[config.mk]
export PLATFORM = asap7
export DESIGN_NAME = print_arbiter
export DESIGN_NICKNAME = d
export VERILOG_FILES = /design/src/rtl/print_arbiter.sv
export SDC_FILE = /design/constraint.sdc
export NUM_CORES = 1
export LEC_CHECK = 0
export ABC_AREA = 0
export BUFFER_PORTS_ARGS = -buffer_cell BUFx2_ASAP7_75t_R
export CORE_AREA = 1 1 8.1 6.2
export CORNER = BC
export CTS_CLUSTER_DIAMETER = 30
export DETAILED_ROUTE_END_ITERATION = 6
export DIE_AREA = 0 0 9.1 7.2
export PLACE_DENSITY = 0.81
export SLEW_MARGIN = 25
export SYNTH_ARGS = -nofsm -noshare
export SYNTH_HDL_FRONTEND = slang
export SYNTH_SLANG_ARGS = --single-unit
[constraint.sdc]
# times in ps, capacitances in fF
create_clock -name clk -period 240 [get_ports clk]
set_clock_uncertainty 5 [all_clocks]
set_input_delay 12 -clock clk [delete_from_list [all_inputs] [get_ports clk]]
set_output_delay 12 -clock clk [all_outputs]
set_load 1 [all_outputs]
[src/rtl/print_arbiter.sv]
// print_arbiter
// Round-robin arbiter sharing one character printer among NREQ requesters.
// A grant is held for a whole message, until the character flagged last is
// accepted by the printer.
// Optional watchdog (macro PRINT_ARBITER_WATCHDOG_EN): reclaims the printer
// after TIMEOUT cycles in which the owner has no valid character.
//
//   state   | meaning
//   --------+-------------------------------------------
//   ST_IDLE | no owner; arbitrate among req_valid
//   ST_XFER | printer locked to r_owner until last/abort
module print_arbiter #(
    parameter int NREQ    = 4,
    parameter int DATA_W  = 8,
    parameter int TIMEOUT = 1023
) (
    input  logic                     clk,
    input  logic                     rst,
    input  logic [NREQ-1:0]          req_valid,
    input  logic [NREQ*DATA_W-1:0]   req_data,
    input  logic [NREQ-1:0]          req_last,
    output logic [NREQ-1:0]          req_ready,
    output logic                     pr_valid,
    output logic [DATA_W-1:0]        pr_data,
    input  logic                     pr_ready,
    output logic [NREQ-1:0]          grant,
    output logic                     busy,
    output logic                     abort
);

    localparam int IDX_W = (NREQ > 1) ? $clog2(NREQ) : 1;

    typedef enum logic {ST_IDLE, ST_XFER} state_t;

    state_t            r_state;
    state_t            w_state_nxt;
    logic [IDX_W-1:0]  r_owner;
    logic [IDX_W-1:0]  w_owner_nxt;
    logic [IDX_W-1:0]  r_rr_ptr;
    logic [IDX_W-1:0]  w_rr_ptr_nxt;
    logic [NREQ-1:0]   r_grant;
    logic [NREQ-1:0]   w_grant_nxt;
    logic              r_abort;
    logic              w_abort_nxt;

    logic              w_pick_found;
    logic [IDX_W-1:0]  w_pick;
    logic [IDX_W:0]    w_scan;
    logic              w_own_valid;
    logic              w_own_last;
    logic              w_xfer;
    logic              w_timeout;

    assign w_own_valid = req_valid[r_owner];
    assign w_own_last  = req_last[r_owner];
    assign w_xfer      = (r_state == ST_XFER) && w_own_valid && pr_ready;

    // Round-robin pick: first valid lane after the last served one, wrapping.
    always_comb begin
        w_pick_found = 1'b0;
        w_pick       = '0;
        w_scan       = '0;
        for (int k = 1; k <= NREQ; k++) begin
            w_scan = {1'b0, r_rr_ptr} + (IDX_W+1)'(k);
            if (w_scan >= (IDX_W+1)'(NREQ))
                w_scan = w_scan - (IDX_W+1)'(NREQ);
            if (!w_pick_found && req_valid[w_scan[IDX_W-1:0]]) begin
                w_pick_found = 1'b1;
                w_pick       = w_scan[IDX_W-1:0];
            end
        end
    end

`ifdef PRINT_ARBITER_WATCHDOG_EN
    localparam int WD_W = $clog2(TIMEOUT + 1);

    logic [WD_W-1:0] r_wd_cnt;

    // Count consecutive owner-idle cycles; printer backpressure does not count.
    always_ff @(posedge clk) begin
        if (rst || (r_state != ST_XFER) || w_own_valid)
            r_wd_cnt <= '0;
        else
            r_wd_cnt <= r_wd_cnt + WD_W'(1);
    end

    // Fires on the cycle in which the count would reach TIMEOUT.
    assign w_timeout = (r_state == ST_XFER) && !w_own_valid &&
                       (r_wd_cnt == WD_W'(TIMEOUT - 1));
`else
    assign w_timeout = 1'b0;
`endif

    // State register with synchronous reset.
    always_ff @(posedge clk) begin
        if (rst) begin
            r_state  <= ST_IDLE;
            r_owner  <= '0;
            r_rr_ptr <= IDX_W'(NREQ - 1);
            r_grant  <= '0;
            r_abort  <= 1'b0;
        end else begin
            r_state  <= w_state_nxt;
            r_owner  <= w_owner_nxt;
            r_rr_ptr <= w_rr_ptr_nxt;
            r_grant  <= w_grant_nxt;
            r_abort  <= w_abort_nxt;
        end
    end

    // Next-state logic: lock on arbitration, release on last transfer or abort.
    always_comb begin
        w_state_nxt  = r_state;
        w_owner_nxt  = r_owner;
        w_rr_ptr_nxt = r_rr_ptr;
        w_grant_nxt  = r_grant;
        w_abort_nxt  = 1'b0;
        case (r_state)
            ST_IDLE: begin
                if (w_pick_found) begin
                    w_state_nxt = ST_XFER;
                    w_owner_nxt = w_pick;
                    w_grant_nxt = {{(NREQ-1){1'b0}}, 1'b1} << w_pick;
                end
            end
            ST_XFER: begin
                if ((w_xfer && w_own_last) || w_timeout) begin
                    w_state_nxt  = ST_IDLE;
                    w_rr_ptr_nxt = r_owner;
                    w_grant_nxt  = '0;
                    w_abort_nxt  = w_timeout;
                end
            end
            default: begin
                w_state_nxt = ST_IDLE;
                w_grant_nxt = '0;
            end
        endcase
    end

    // Output mux: only the owner's lane reaches the printer.
    always_comb begin
        req_ready = '0;
        pr_valid  = 1'b0;
        pr_data   = '0;
        if (r_state == ST_XFER) begin
            pr_valid           = w_own_valid;
            pr_data            = req_data[int'(r_owner)*DATA_W +: DATA_W];
            req_ready[r_owner] = pr_ready;
        end
    end

    assign grant = r_grant;
    assign busy  = (r_state == ST_XFER);
    assign abort = r_abort;

endmodule

# == Word-level counts from Yosys, hierarchy flattened ==
# Index checks and enable logic that the tools add are counted.
# totals
ff_bits,9
inputBits,43
out_inout_bits,19
# classes
n_addsub,8
magnitude_cmp,10
n_eq_ne,2
n_shift,2
mux,35
n_bitwise,2
reduce_logical,13
# op_table
op,count
$shiftx 32x6->8,1
$mux 2,8
$lt 2x3->1 const B,5
$mux 1,14
$bmux 1 s2,6
$ge 3x3->1 const B,4
$mux 4,3
$mux 8,1
$pmux 4 s2,1
$sub 2x1->2 const B,4
$logic_and 1x1->1,7
$add 2x2->3 const B,2
$reduce_and 2->1,3
$and 4x4->4,1
$shl 1x2->4 const A,1
$add 2x1->3 const B,1
$add 2x3->3 const B,1
$logic_not 1->1,3
$demux 1 s2,1
$ge 2x1->1 const B,1
$ne 2x1->1 const B,1
$ne 2x2->1 const B,1
$pmux 1 s2,1
$not 1->1,1

# == Logic depth before layout (Yosys ltp) ==
# Gate-level depths: netlist of run 1.
# depth
ltp_word,18
ltp_mapped,7

# == Worst setup path after synthesis of run 1 ==
# OpenSTA, ideal clock, no wires.
# synth_timing
path_type,reg2reg
startpoint,"register r_state, in the netlist busy"
endpoint,"register r_grant[0], in the netlist grant[0]"
setup_time_ps,15.0
t_arrival_ps,168.4
t_required_ps,220.0
path_slack_ps,51.6
path_stages_with_launch,7
cell_sequence,DFFHQNx1 -> INVx2 -> AND3x1 -> AO22x2 -> AO21x2 -> AND4x1 -> OA21x2
# synth_via
elab_chain_len,5
elab_cells_between_ends,8
cone_classes,eq/ne: 2; mux: 1; bitwise: 1; reduce/logical: 4
# synth_rtl
element,line,rtl
"start, declared",35,state_t r_state;
"start signal, assigned",103,r_state <= w_state_nxt;
$logic_and 1x1->1 (2 in a row),56,assign w_xfer = (r_state == ST_XFER) && w_own_valid && pr_ready;
$logic_and 1x1->1,127,if ((w_xfer && w_own_last) || w_timeout) begin
$ne 2x1->1 (no source line),n/a,
$reduce_and 2->1 (no source line),n/a,
"end signal, assigned",106,r_grant <= w_grant_nxt;
"end, declared",41,logic [NREQ-1:0] r_grant;
# Several ways; a longest one is shown, not always the timed one.
# A chain may end at the register's enable or synchronous reset.

# == Worst setup path after layout of run 1 ==
# layout_timing
startpoint,register r_owner[0]
endpoint,output port pr_data[7]
# layout_via
elab_chain_len,2
# layout_rtl
element,line,rtl
"start, declared",37,logic [IDX_W-1:0] r_owner;
"start signal, assigned",104,r_owner <= w_owner_nxt;
$shiftx 32x6->8,148,pr_data = req_data[int'(r_owner)*DATA_W +: DATA_W];
$mux 8,146,if (r_state == ST_XFER) begin
"end, declared",24,"output logic [DATA_W-1:0] pr_data,"
# No other way between the ends.

==> flow_metrics.env, run 1 <==
export IMPL_dieArea_um2=65.52
export IMPL_clockBufferDepth=2
export IMPL_area_growth_pct=39.89
export IMPL_power_switching_w=0.00006972
export IMPL_yosysSeqAreaShare_pct=18.75
export IMPL_synth_comb_area_leader="compound AO/OA/AOI/OAI gates"
export IMPL_drc=0
export IMPL_synth_compound_area_share_pct=37.60
export IMPL_gp_congestion=0.5618
export IMPL_worst_slew_pin_slew_ps=37.86
export IMPL_p_int_w=0.0001506
export IMPL_clk_pin_slew_ps=13
export IMPL_setup_worst_path_end_class="primary output"
export IMPL_drive_gt1_share_pct=64.32
export IMPL_syn_num_nets=180
export IMPL_layout_common_cells="BUFx2, AND2x2, AO21x1, INVx1"
export IMPL_grtUsageTotal_pct=6.724
export IMPL_drt_first_pass_iters=2
export IMPL_cts_max_level=1
export IMPL_setup_viol=0
export IMPL_worstSkewPairLatency_ps=28
export IMPL_die_x_um=9.100
export IMPL_synthSimpleGateAreaFrac_pct=33.96
export IMPL_fp_row_count=18
export IMPL_grt_max_degree=16
export IMPL_grt_first_pass_wirelength_um=558
export IMPL_final_common_cell="BUFx2"
export IMPL_relSlewSlack_pct=88.17
export IMPL_synth_cell_type_count=24
export IMPL_wl_per_cell_um=1.464
export IMPL_seq_power_share_pct=30.6
export IMPL_tns_ps=0
export IMPL_place_hpwl_um=300.2
export IMPL_finalHoldViolCount=0
export IMPL_synth_seq_cells=9
export IMPL_crit_fanout=15
export IMPL_fp_coreArea_um2=34.38
export IMPL_antenna_cells=0
export IMPL_yosysWarnings=1
export IMPL_powerDensity_nw_per_um2=11250
export IMPL_viasPerCell=6.026
export IMPL_cap_violations=0
export IMPL_first_global_vias=1403
export IMPL_switching_share_pct=31.64
export IMPL_period_share_pct=95.57
export IMPL_power_frac_clock_pct=18.5
export IMPL_critical_path_arrival_ps=212
export IMPL_nets=243
export IMPL_rsz0062_at_grt="false"
export IMPL_ir_worst_vdd_uv=3022
export IMPL_numPortBuffers=60
export IMPL_drtIter0Drc=20
export IMPL_synth_fa_ha_area_share_pct=0
export IMPL_post_cts_setup_buffers=0
export IMPL_grt_ovfl_total=0
export IMPL_cp_required_ps=223
export IMPL_root_buffer="BUFx2"
export IMPL_syn_avg_cell_area_um2=0.1022
export IMPL_numClockSinks=9
export IMPL_tritoncts="done"
export IMPL_dpl_worst_slack_ps=33.24
export IMPL_slew_viol_final=0
export IMPL_drtAntennaViolNets=0
export IMPL_drt_wl_total_um=344
export IMPL_boundaryPins=62
export IMPL_status="finished, final reports clean"
export IMPL_crit_type="reg2out"
export IMPL_initial_utilization_pct=40.71
export IMPL_dieHeight_um=7.200
export IMPL_cts_buffers=3
export IMPL_post_synth_xor_area_fraction_pct=0
export IMPL_critPathLaunchType="register"
export IMPL_period_needed_ps=229.4
export IMPL_synthesis_area_um2=14.00
export IMPL_hp_class="in2reg"
export IMPL_syn_inst=137
export IMPL_combinationalPowerShare_pct=50.9
export IMPL_power_leakage_nw=12.99
export IMPL_max_freq_mhz=4360
export IMPL_fin_ws_ps=10.62
export IMPL_vias=1416
==> area by class of cell <==
class	count	area, µm²
Clock buffer	4	0.2916
Fill cell	213	14.80
Tap cell	36	1.050
Inverter	14	0.6561
Tie cell	1	0.04374
Multi-Input combinational cell	105	10.02
Sequential cell	9	2.639
Timing Repair Buffer	66	4.884
==> cells by family (layout without fill, tap and decap cells) <==
family | Yosys count | after routing
compound gates | 51 | 51
flops | 9 | 9
simple gates | 54 | 54
buf+inv | 22 | 84
other cells | 1 | 1
==> layer usage <==
layer / part of all wire [%] / up-vias / GRT usage [%] / wire (µm)
M7: 0 / - / 0 / 0
M6: 0 / 0 / 0 / 0
M5: 14 / 0 / 5.510 / 47
M4: 11 / 53 / 2.536 / 38
M3: 42 / 100 / 11.78 / 143
M2: 33 / 675 / 13.69 / 114
M1: - / 588 / - / -
==> Yosys cell counts <==
cell,n,area (µm²)
AND2x2,27,2.362
AO21x1,27,2.362
INVx1,12,0.5249
OA211x2,10,1.166
OR2x2,10,0.8748
DFFHQNx1,9,2.624
BUFx2,7,0.5103
NAND2x1,6,0.5249
OA21x2,6,0.6124
NOR2x1,5,0.4374
AND3x1,4,0.3499
OAI22x1,2,0.2916
AND4x1,1,0.1021
AO21x2,1,0.1021
AO221x1,1,0.1458
AO22x2,1,0.1458
AO32x1,1,0.1166
AOI21x1,1,0.1166
AOI221x1,1,0.2041
BUFx6f,1,0.1458
INVx2,1,0.05832
INVx3,1,0.07290
OR4x1,1,0.1021
TIELOx1,1,0.04374
==> worst max-delay path, stage by stage (launching register included) <==
cell	delay [ps]
DFFHQNx2	55
INVx1	24
BUFx3	27
AO21x1	20
OR2x2	15
OA211x2	24
BUFx2	15
==> stage by stage <==
step	util, %	power [W]	instance area, µm²	cells	hold slack [ps]
CTS	56.91	0.0002212	19.57	235	3.120
global route	56.96	0.0002284	19.58	235	2.960
global placement	55.85	0.0001805	19.20	230	22.15
floorplan	-	0.0001494	14.00	137	3.321
detailed placement	55.85	0.0001809	19.20	230	22.47
finish	56.96	0.0002204	19.58	235	3.160
==> path summary, 6_finish.rpt <==
path                            slack, ps  depth (start not counted)         end  startpoint
worst max register to register         43                          6    grant[0]  r_owner[0]
worst max-delay path                   11                          6  pr_data[7]  r_owner[0]
worst min-delay path                    3                          3        busy         rst
worst min register to register         43                          2    grant[2]    grant[2]
==> power groups by stage <==
| stage | Combinational (W) | Sequential, W | Clock, W |
|---|---|---|---|
| 2_1_floorplan | 0.0000813 | 0.0000681 | 0 |
| 3_3_place_gp | 0.000112 | 0.0000688 | 0 |
| 3_5_place_dp | 0.000112 | 0.0000689 | 0 |
| 4_1_cts | 0.000113 | 0.0000672 | 0.0000414 |
| 5_1_grt | 0.000117 | 0.0000677 | 0.0000436 |
| 6_report | 0.000112 | 0.0000674 | 0.0000408 |
==> repair_timing <==
action / CTS / global route
setup endpoints to repair: 0 / 8
resized for setup: 0 / 1
hold endpoints to repair: 4 / 0
hold buffers: 1 / 0
==> state kept, by name, indices dropped and copies added, names as in the netlist <==
name	cells
r_rr_ptr	2
grant	4
r_owner	2
busy	1
Note: power is estimated with default switching activity, not from simulation.
==> run 2, diff against run 1 <==
- BUFFER_PORTS_ARGS: -buffer_cell BUFx2_ASAP7_75t_R -> -buffer_cell BUFx4_ASAP7_75t_R
==> run 2 against run 1 <==
Effect of this change: combinational power is 12% higher; routed wire length grew 5.8%; via count increased by 0.56%; sequential share of layout area decreased by 1.0 points; design area is 8.0% higher; sequential power is 2% higher; clock power up 2%; total power is 6.7% higher; register-to-register slack got worse by 8 ps; critical path depth is the same; maximum frequency is 0.58% lower; critical path type unchanged; largest power group unchanged.
==> flow_metrics.env, run 2 (synthesis gave the netlist of run 1 again) <==
export IMPL_rr_endpoint="grant[0]"
export IMPL_cap_violations=0
export IMPL_period_share_pct=96.13
export IMPL_timing_hold_ws_ps=4.892
export IMPL_numPortBuffers=60
export IMPL_largest_reg_flops=4
export IMPL_rsz0062_at_grt="false"
export IMPL_critPathLaunchType="register"
export IMPL_critPathTopFamily="flip-flops"
export IMPL_worst_slew_pin_slew_ps=43.81
export IMPL_viasPerCell=6.112
export IMPL_m3_usage_pct=15.75
export IMPL_gr_usage_m4_pct=2.991
export IMPL_dieArea_um2=65.52
export IMPL_powerDensity_nw_per_um2=11110
export IMPL_relSlewSlack_pct=86.31
export IMPL_slowest_stage="DFFHQNx2"
export IMPL_nets=241
export IMPL_ir_worst_vdd_uv=3077
export IMPL_grt_max_degree=20
export IMPL_slew_viol_final=0
export IMPL_vias=1424
export IMPL_grt_first_pass_wirelength_um=613
export IMPL_holdCritStartpoint="rst"
export IMPL_first_global_vias=1481
export IMPL_setup_worst_path_end_class="primary output"
export IMPL_fp_row_count=18
export IMPL_crit_type="reg2out"
export IMPL_dieHeight_um=7.200
export IMPL_grt_ovfl_total=0
export IMPL_crit_fanout=16
export IMPL_numClockSinks=9
export IMPL_setup_viol=0
export IMPL_drt_first_pass_iters=2
export IMPL_die_x_um=9.100
export IMPL_critical_path_buf_inv_count=2
export IMPL_m2_usage_pct=13.62
export IMPL_clk_pin_slew_ps=14
export IMPL_gp_congestion=0.5396
export IMPL_grtUsageTotal_pct=7.360
export IMPL_worstSkewPairLatency_ps=29
export IMPL_power_leakage_nw=14.76
export IMPL_busiest_layer="M3"
export IMPL_tritoncts="done"
export IMPL_initial_utilization_pct=40.71
export IMPL_finalHoldViolCount=0
export IMPL_final_common_cell="BUFx4"
export IMPL_cts_buffers=3
export IMPL_boundaryPins=62
export IMPL_clockBufferDepth=2
export IMPL_tns_ps=0
export IMPL_rrSetupSlack_ps=35
export IMPL_fillers=194
export IMPL_layout_common_cells="BUFx4, AND2x2, AO21x1, INVx1"
export IMPL_status="finished, final reports clean"
export IMPL_hp_class="in2reg"
export IMPL_max_freq_mhz=4334
export IMPL_drc=0
export IMPL_wl_per_cell_um=1.562
export IMPL_holdPathStages=3
export IMPL_area_growth_pct=51.14
export IMPL_hold_end="busy"
export IMPL_critical_path_arrival_ps=214
export IMPL_period_needed_ps=230.7
export IMPL_drtAntennaViolNets=0
export IMPL_cts_max_level=1
export IMPL_cp_required_ps=223
export IMPL_place_hpwl_um=318.6
export IMPL_drt_wl_total_um=364
export IMPL_reg2reg_depth=6
export IMPL_root_buffer="BUFx2"
export IMPL_r2r_start="busy"
export IMPL_drive_gt1_share_pct=63.96
export IMPL_antenna_cells=0
export IMPL_drtIter0Drc=29
export IMPL_slowest_delay_ps=58
export IMPL_crit_chain="BUFx3 > AND2x2 > AO21x1 > OR2x2 > OA211x2 > BUFx4"
export IMPL_fp_coreArea_um2=34.38
run 2: changes by cell type in the layout (fill, tap and decap cells not counted), sizes merged:
cell,delta
BUF,-2
run 2: stage by stage:
| step | cells | total power (W) | util [%] | cell area [µm²] | setup slack, ps |
|---|---|---|---|---|---|
| 4_1_cts | 233 | 0.0002362 | 61.49 | 21.14 | 2.509 |
| 3_5_place_dp | 228 | 0.0001949 | 60.43 | 20.78 | 30.98 |
| 2_1_floorplan | 137 | 0.0001494 | - | 14.00 | 51.56 |
| 3_3_place_gp | 228 | 0.0001937 | 60.43 | 20.78 | 34.35 |
| 6_report | 233 | 0.0002351 | 61.54 | 21.16 | 9.282 |
| 5_1_grt | 233 | 0.0002438 | 61.54 | 21.16 | 3.758 |
run 2: worst max path at each step:
| stage | startpoint | end | slack (ps) | cells past startpoint |
|---|---|---|---|---|
| floorplan | busy | grant[0] | 52 | 6 |
| global placement | busy | grant[0] | 34 | 6 |
| detailed placement | busy | grant[0] | 31 | 6 |
| CTS | r_owner[0] | pr_data[3] | 3 | 6 |
| global route | r_owner[0] | pr_data[3] | 4 | 6 |
| finish | r_owner[0] | pr_data[3] | 9 | 6 |
run 2: what timing repair did:
item | CTS | global route
resized for setup | 0 | 1
setup buffers | 0 | 0
hold buffers | 1 | 0
endpoints found under the setup margin | 0 | 8
endpoints found under the hold margin | 4 | 0
run 2: area by class of cell:
class                   count  area [µm²]  share of cell area (%)
multi-input cells         105       10.02                   47.35
well taps                  36       1.050                   4.962
clock buffers               4      0.2916                   1.378
inverters                  14      0.6561                   3.101
tie cells                   1     0.04374                  0.2068
repair buffers             64       6.459                   30.53
flip-flops and latches      9       2.639                   12.47
run 2: power by group:
part           internal (W)  switching (W)  total (W)
combinational     0.0000796      0.0000452   0.000125
clock             0.0000220      0.0000197  0.0000417
sequential        0.0000626     0.00000596  0.0000685
run 2: per-layer routing:
layer,part of all wire (%),wire [µm],up-vias
M1,-,-,584
M2,33,120,684
M3,48,174,105
M4,9.6,35,51
M5,9.3,34,0
M6,0,0,0
M7,0,0,-
run 2: tightest hold or removal path: stages:
cell,delay [ps]
BUFx2,10
BUFx4,19
NOR2x1,9
==> run 3, diff against run 2 <==
- clock period: 240 -> 300 ps (I/O delays scaled with it)
==> run 3 against run 2 <==
Effect of this change: routed wire length increased by 6.9%; clock power decreased by 20%; first-iteration DRC count decreased by 41%; sequential share of layout area about the same; design area decreased by 0.48%; critical path type unchanged; largest cell class unchanged.
==> flow_metrics.env, run 3 (synthesis gave the netlist of run 1 again) <==
export IMPL_setup_viol=0
export IMPL_multi_input_area_um2=10.02
export IMPL_worstSkewPairLatency_ps=28
export IMPL_period_needed_ps=240.6
export IMPL_hp_class="in2reg"
export IMPL_layout_common_cells="BUFx4, AND2x2, AO21x1, INVx1"
export IMPL_powerDensity_nw_per_um2=8938
export IMPL_rsz0062_at_grt="false"
export IMPL_regArea_um2=2.624
export IMPL_wl_per_cell_um=1.677
export IMPL_power_w=0.0001882
export IMPL_fillers=201
export IMPL_grtUsageTotal_pct=7.817
export IMPL_largest_reg_flops=4
export IMPL_max_freq_mhz=4156
export IMPL_worst_slew_pin_slew_ps=76.91
export IMPL_ctsResizeCount=0
export IMPL_viasPerCell=6.284
export IMPL_fp_coreArea_um2=34.38
export IMPL_holdBufCountCts=1
export IMPL_numPortBuffers=60
export IMPL_antenna_cells=0
export IMPL_critical_path_arrival_ps=221
export IMPL_power_leakage_nw=14.58
export IMPL_tritoncts="done"
export IMPL_grt_first_pass_wirelength_um=645
export IMPL_drc=0
export IMPL_dieArea_um2=65.52
export IMPL_crit_fanout=19
export IMPL_place_hpwl_um=337
export IMPL_ir_worst_vdd_uv=2617
export IMPL_gp_congestion=0.5402
export IMPL_drt_first_pass_iters=2
export IMPL_dieHeight_um=7.200
export IMPL_final_common_cell="BUFx4"
export IMPL_first_global_vias=1480
export IMPL_drtIter0Drc=17
export IMPL_setup_worst_path_end_class="primary output"
export IMPL_cts_buffers=3
export IMPL_relSlewSlack_pct=75.96
export IMPL_slew_viol_final=0
export IMPL_numClockSinks=9
export IMPL_critPathLaunchType="register"
export IMPL_drive_gt1_share_pct=63.27
export IMPL_crit_type="reg2out"
export IMPL_finalHoldViolCount=0
export IMPL_status="finished, final reports clean"
export IMPL_vias=1458
export IMPL_cap_violations=0
export IMPL_grt_ovfl_total=0
export IMPL_cts_max_level=1
export IMPL_cp_required_ps=280
export IMPL_clockBufferDepth=2
export IMPL_boundaryPins=62
export IMPL_grt_max_degree=20
export IMPL_fp_row_count=18
export IMPL_period_share_pct=80.20
export IMPL_post_cts_setup_buffers=0
export IMPL_die_x_um=9.100
export IMPL_area_growth_pct=50.41
export IMPL_tns_ps=0
export IMPL_drt_wl_total_um=389
export IMPL_clk_pin_slew_ps=13
export IMPL_nets=240
export IMPL_initial_utilization_pct=40.71
export IMPL_root_buffer="BUFx2"
export IMPL_drtAntennaViolNets=0
run 3: cell types whose count changed in the layout (fill, tap and decap cells not counted):
| cell | change |
|---|---|
| BUFx3 | -1 |
| DFFHQNx2 | -1 |
| DFFHQNx1 | +1 |
run 3: metal layers:
layer	wire length, µm	GRT usage, %
M7	0	0
M6	0	0
M5	33	3.401
M4	41	2.276
M3	199	17.26
M2	114	14.96
run 3: path summary, 6_finish.rpt:
path         slack (ps)  depth (start not counted)          to  startpoint
min                   8                          3        busy         rst
max                  59                          6  pr_data[2]  r_owner[0]
min reg2reg          45                          2    grant[3]    grant[3]
max reg2reg          80                          6    grant[0]  r_owner[1]
run 3: cell type report:
class	count	share of cell area (%)
multi-input cells	105	47.58
flip-flops and latches	9	12.47
tie cells	1	0.2078
inverters	14	3.116
repair buffers	63	30.26
well taps	36	4.986
clock buffers	4	1.385
run 3: worst max-delay path: stages, from the launching register on:
cell      delay, ps
DFFHQNx1         60
INVx1            18
BUFx3            27
AO21x1           22
OR2x2            16
OA211x2          25
BUFx4            19
run 3: stage by stage:
stage	instances	instance area, µm²	worst slack [ps]	hold WS (ps)	util, %
3_3_place_gp	227	20.69	82.07	27.13	60.18
2_1_floorplan	137	14.00	111.6	6.321	-
5_1_grt	232	21.05	52.43	6.661	61.24
3_5_place_dp	227	20.69	75.79	27.47	60.18
6_report	232	21.05	59.40	7.578	61.24
4_1_cts	232	21.05	62.48	7.164	61.24
run 3: report_power, final:
part	total [W]	internal [W]	leakage (nW)	switching (W)
combinational	0.0000993	0.0000635	13.0	0.0000358
clock	0.0000334	0.0000176	0.174	0.0000158
sequential	0.0000555	0.0000499	1.39	0.00000562
total	0.000188	0.000131	14.6	0.0000572
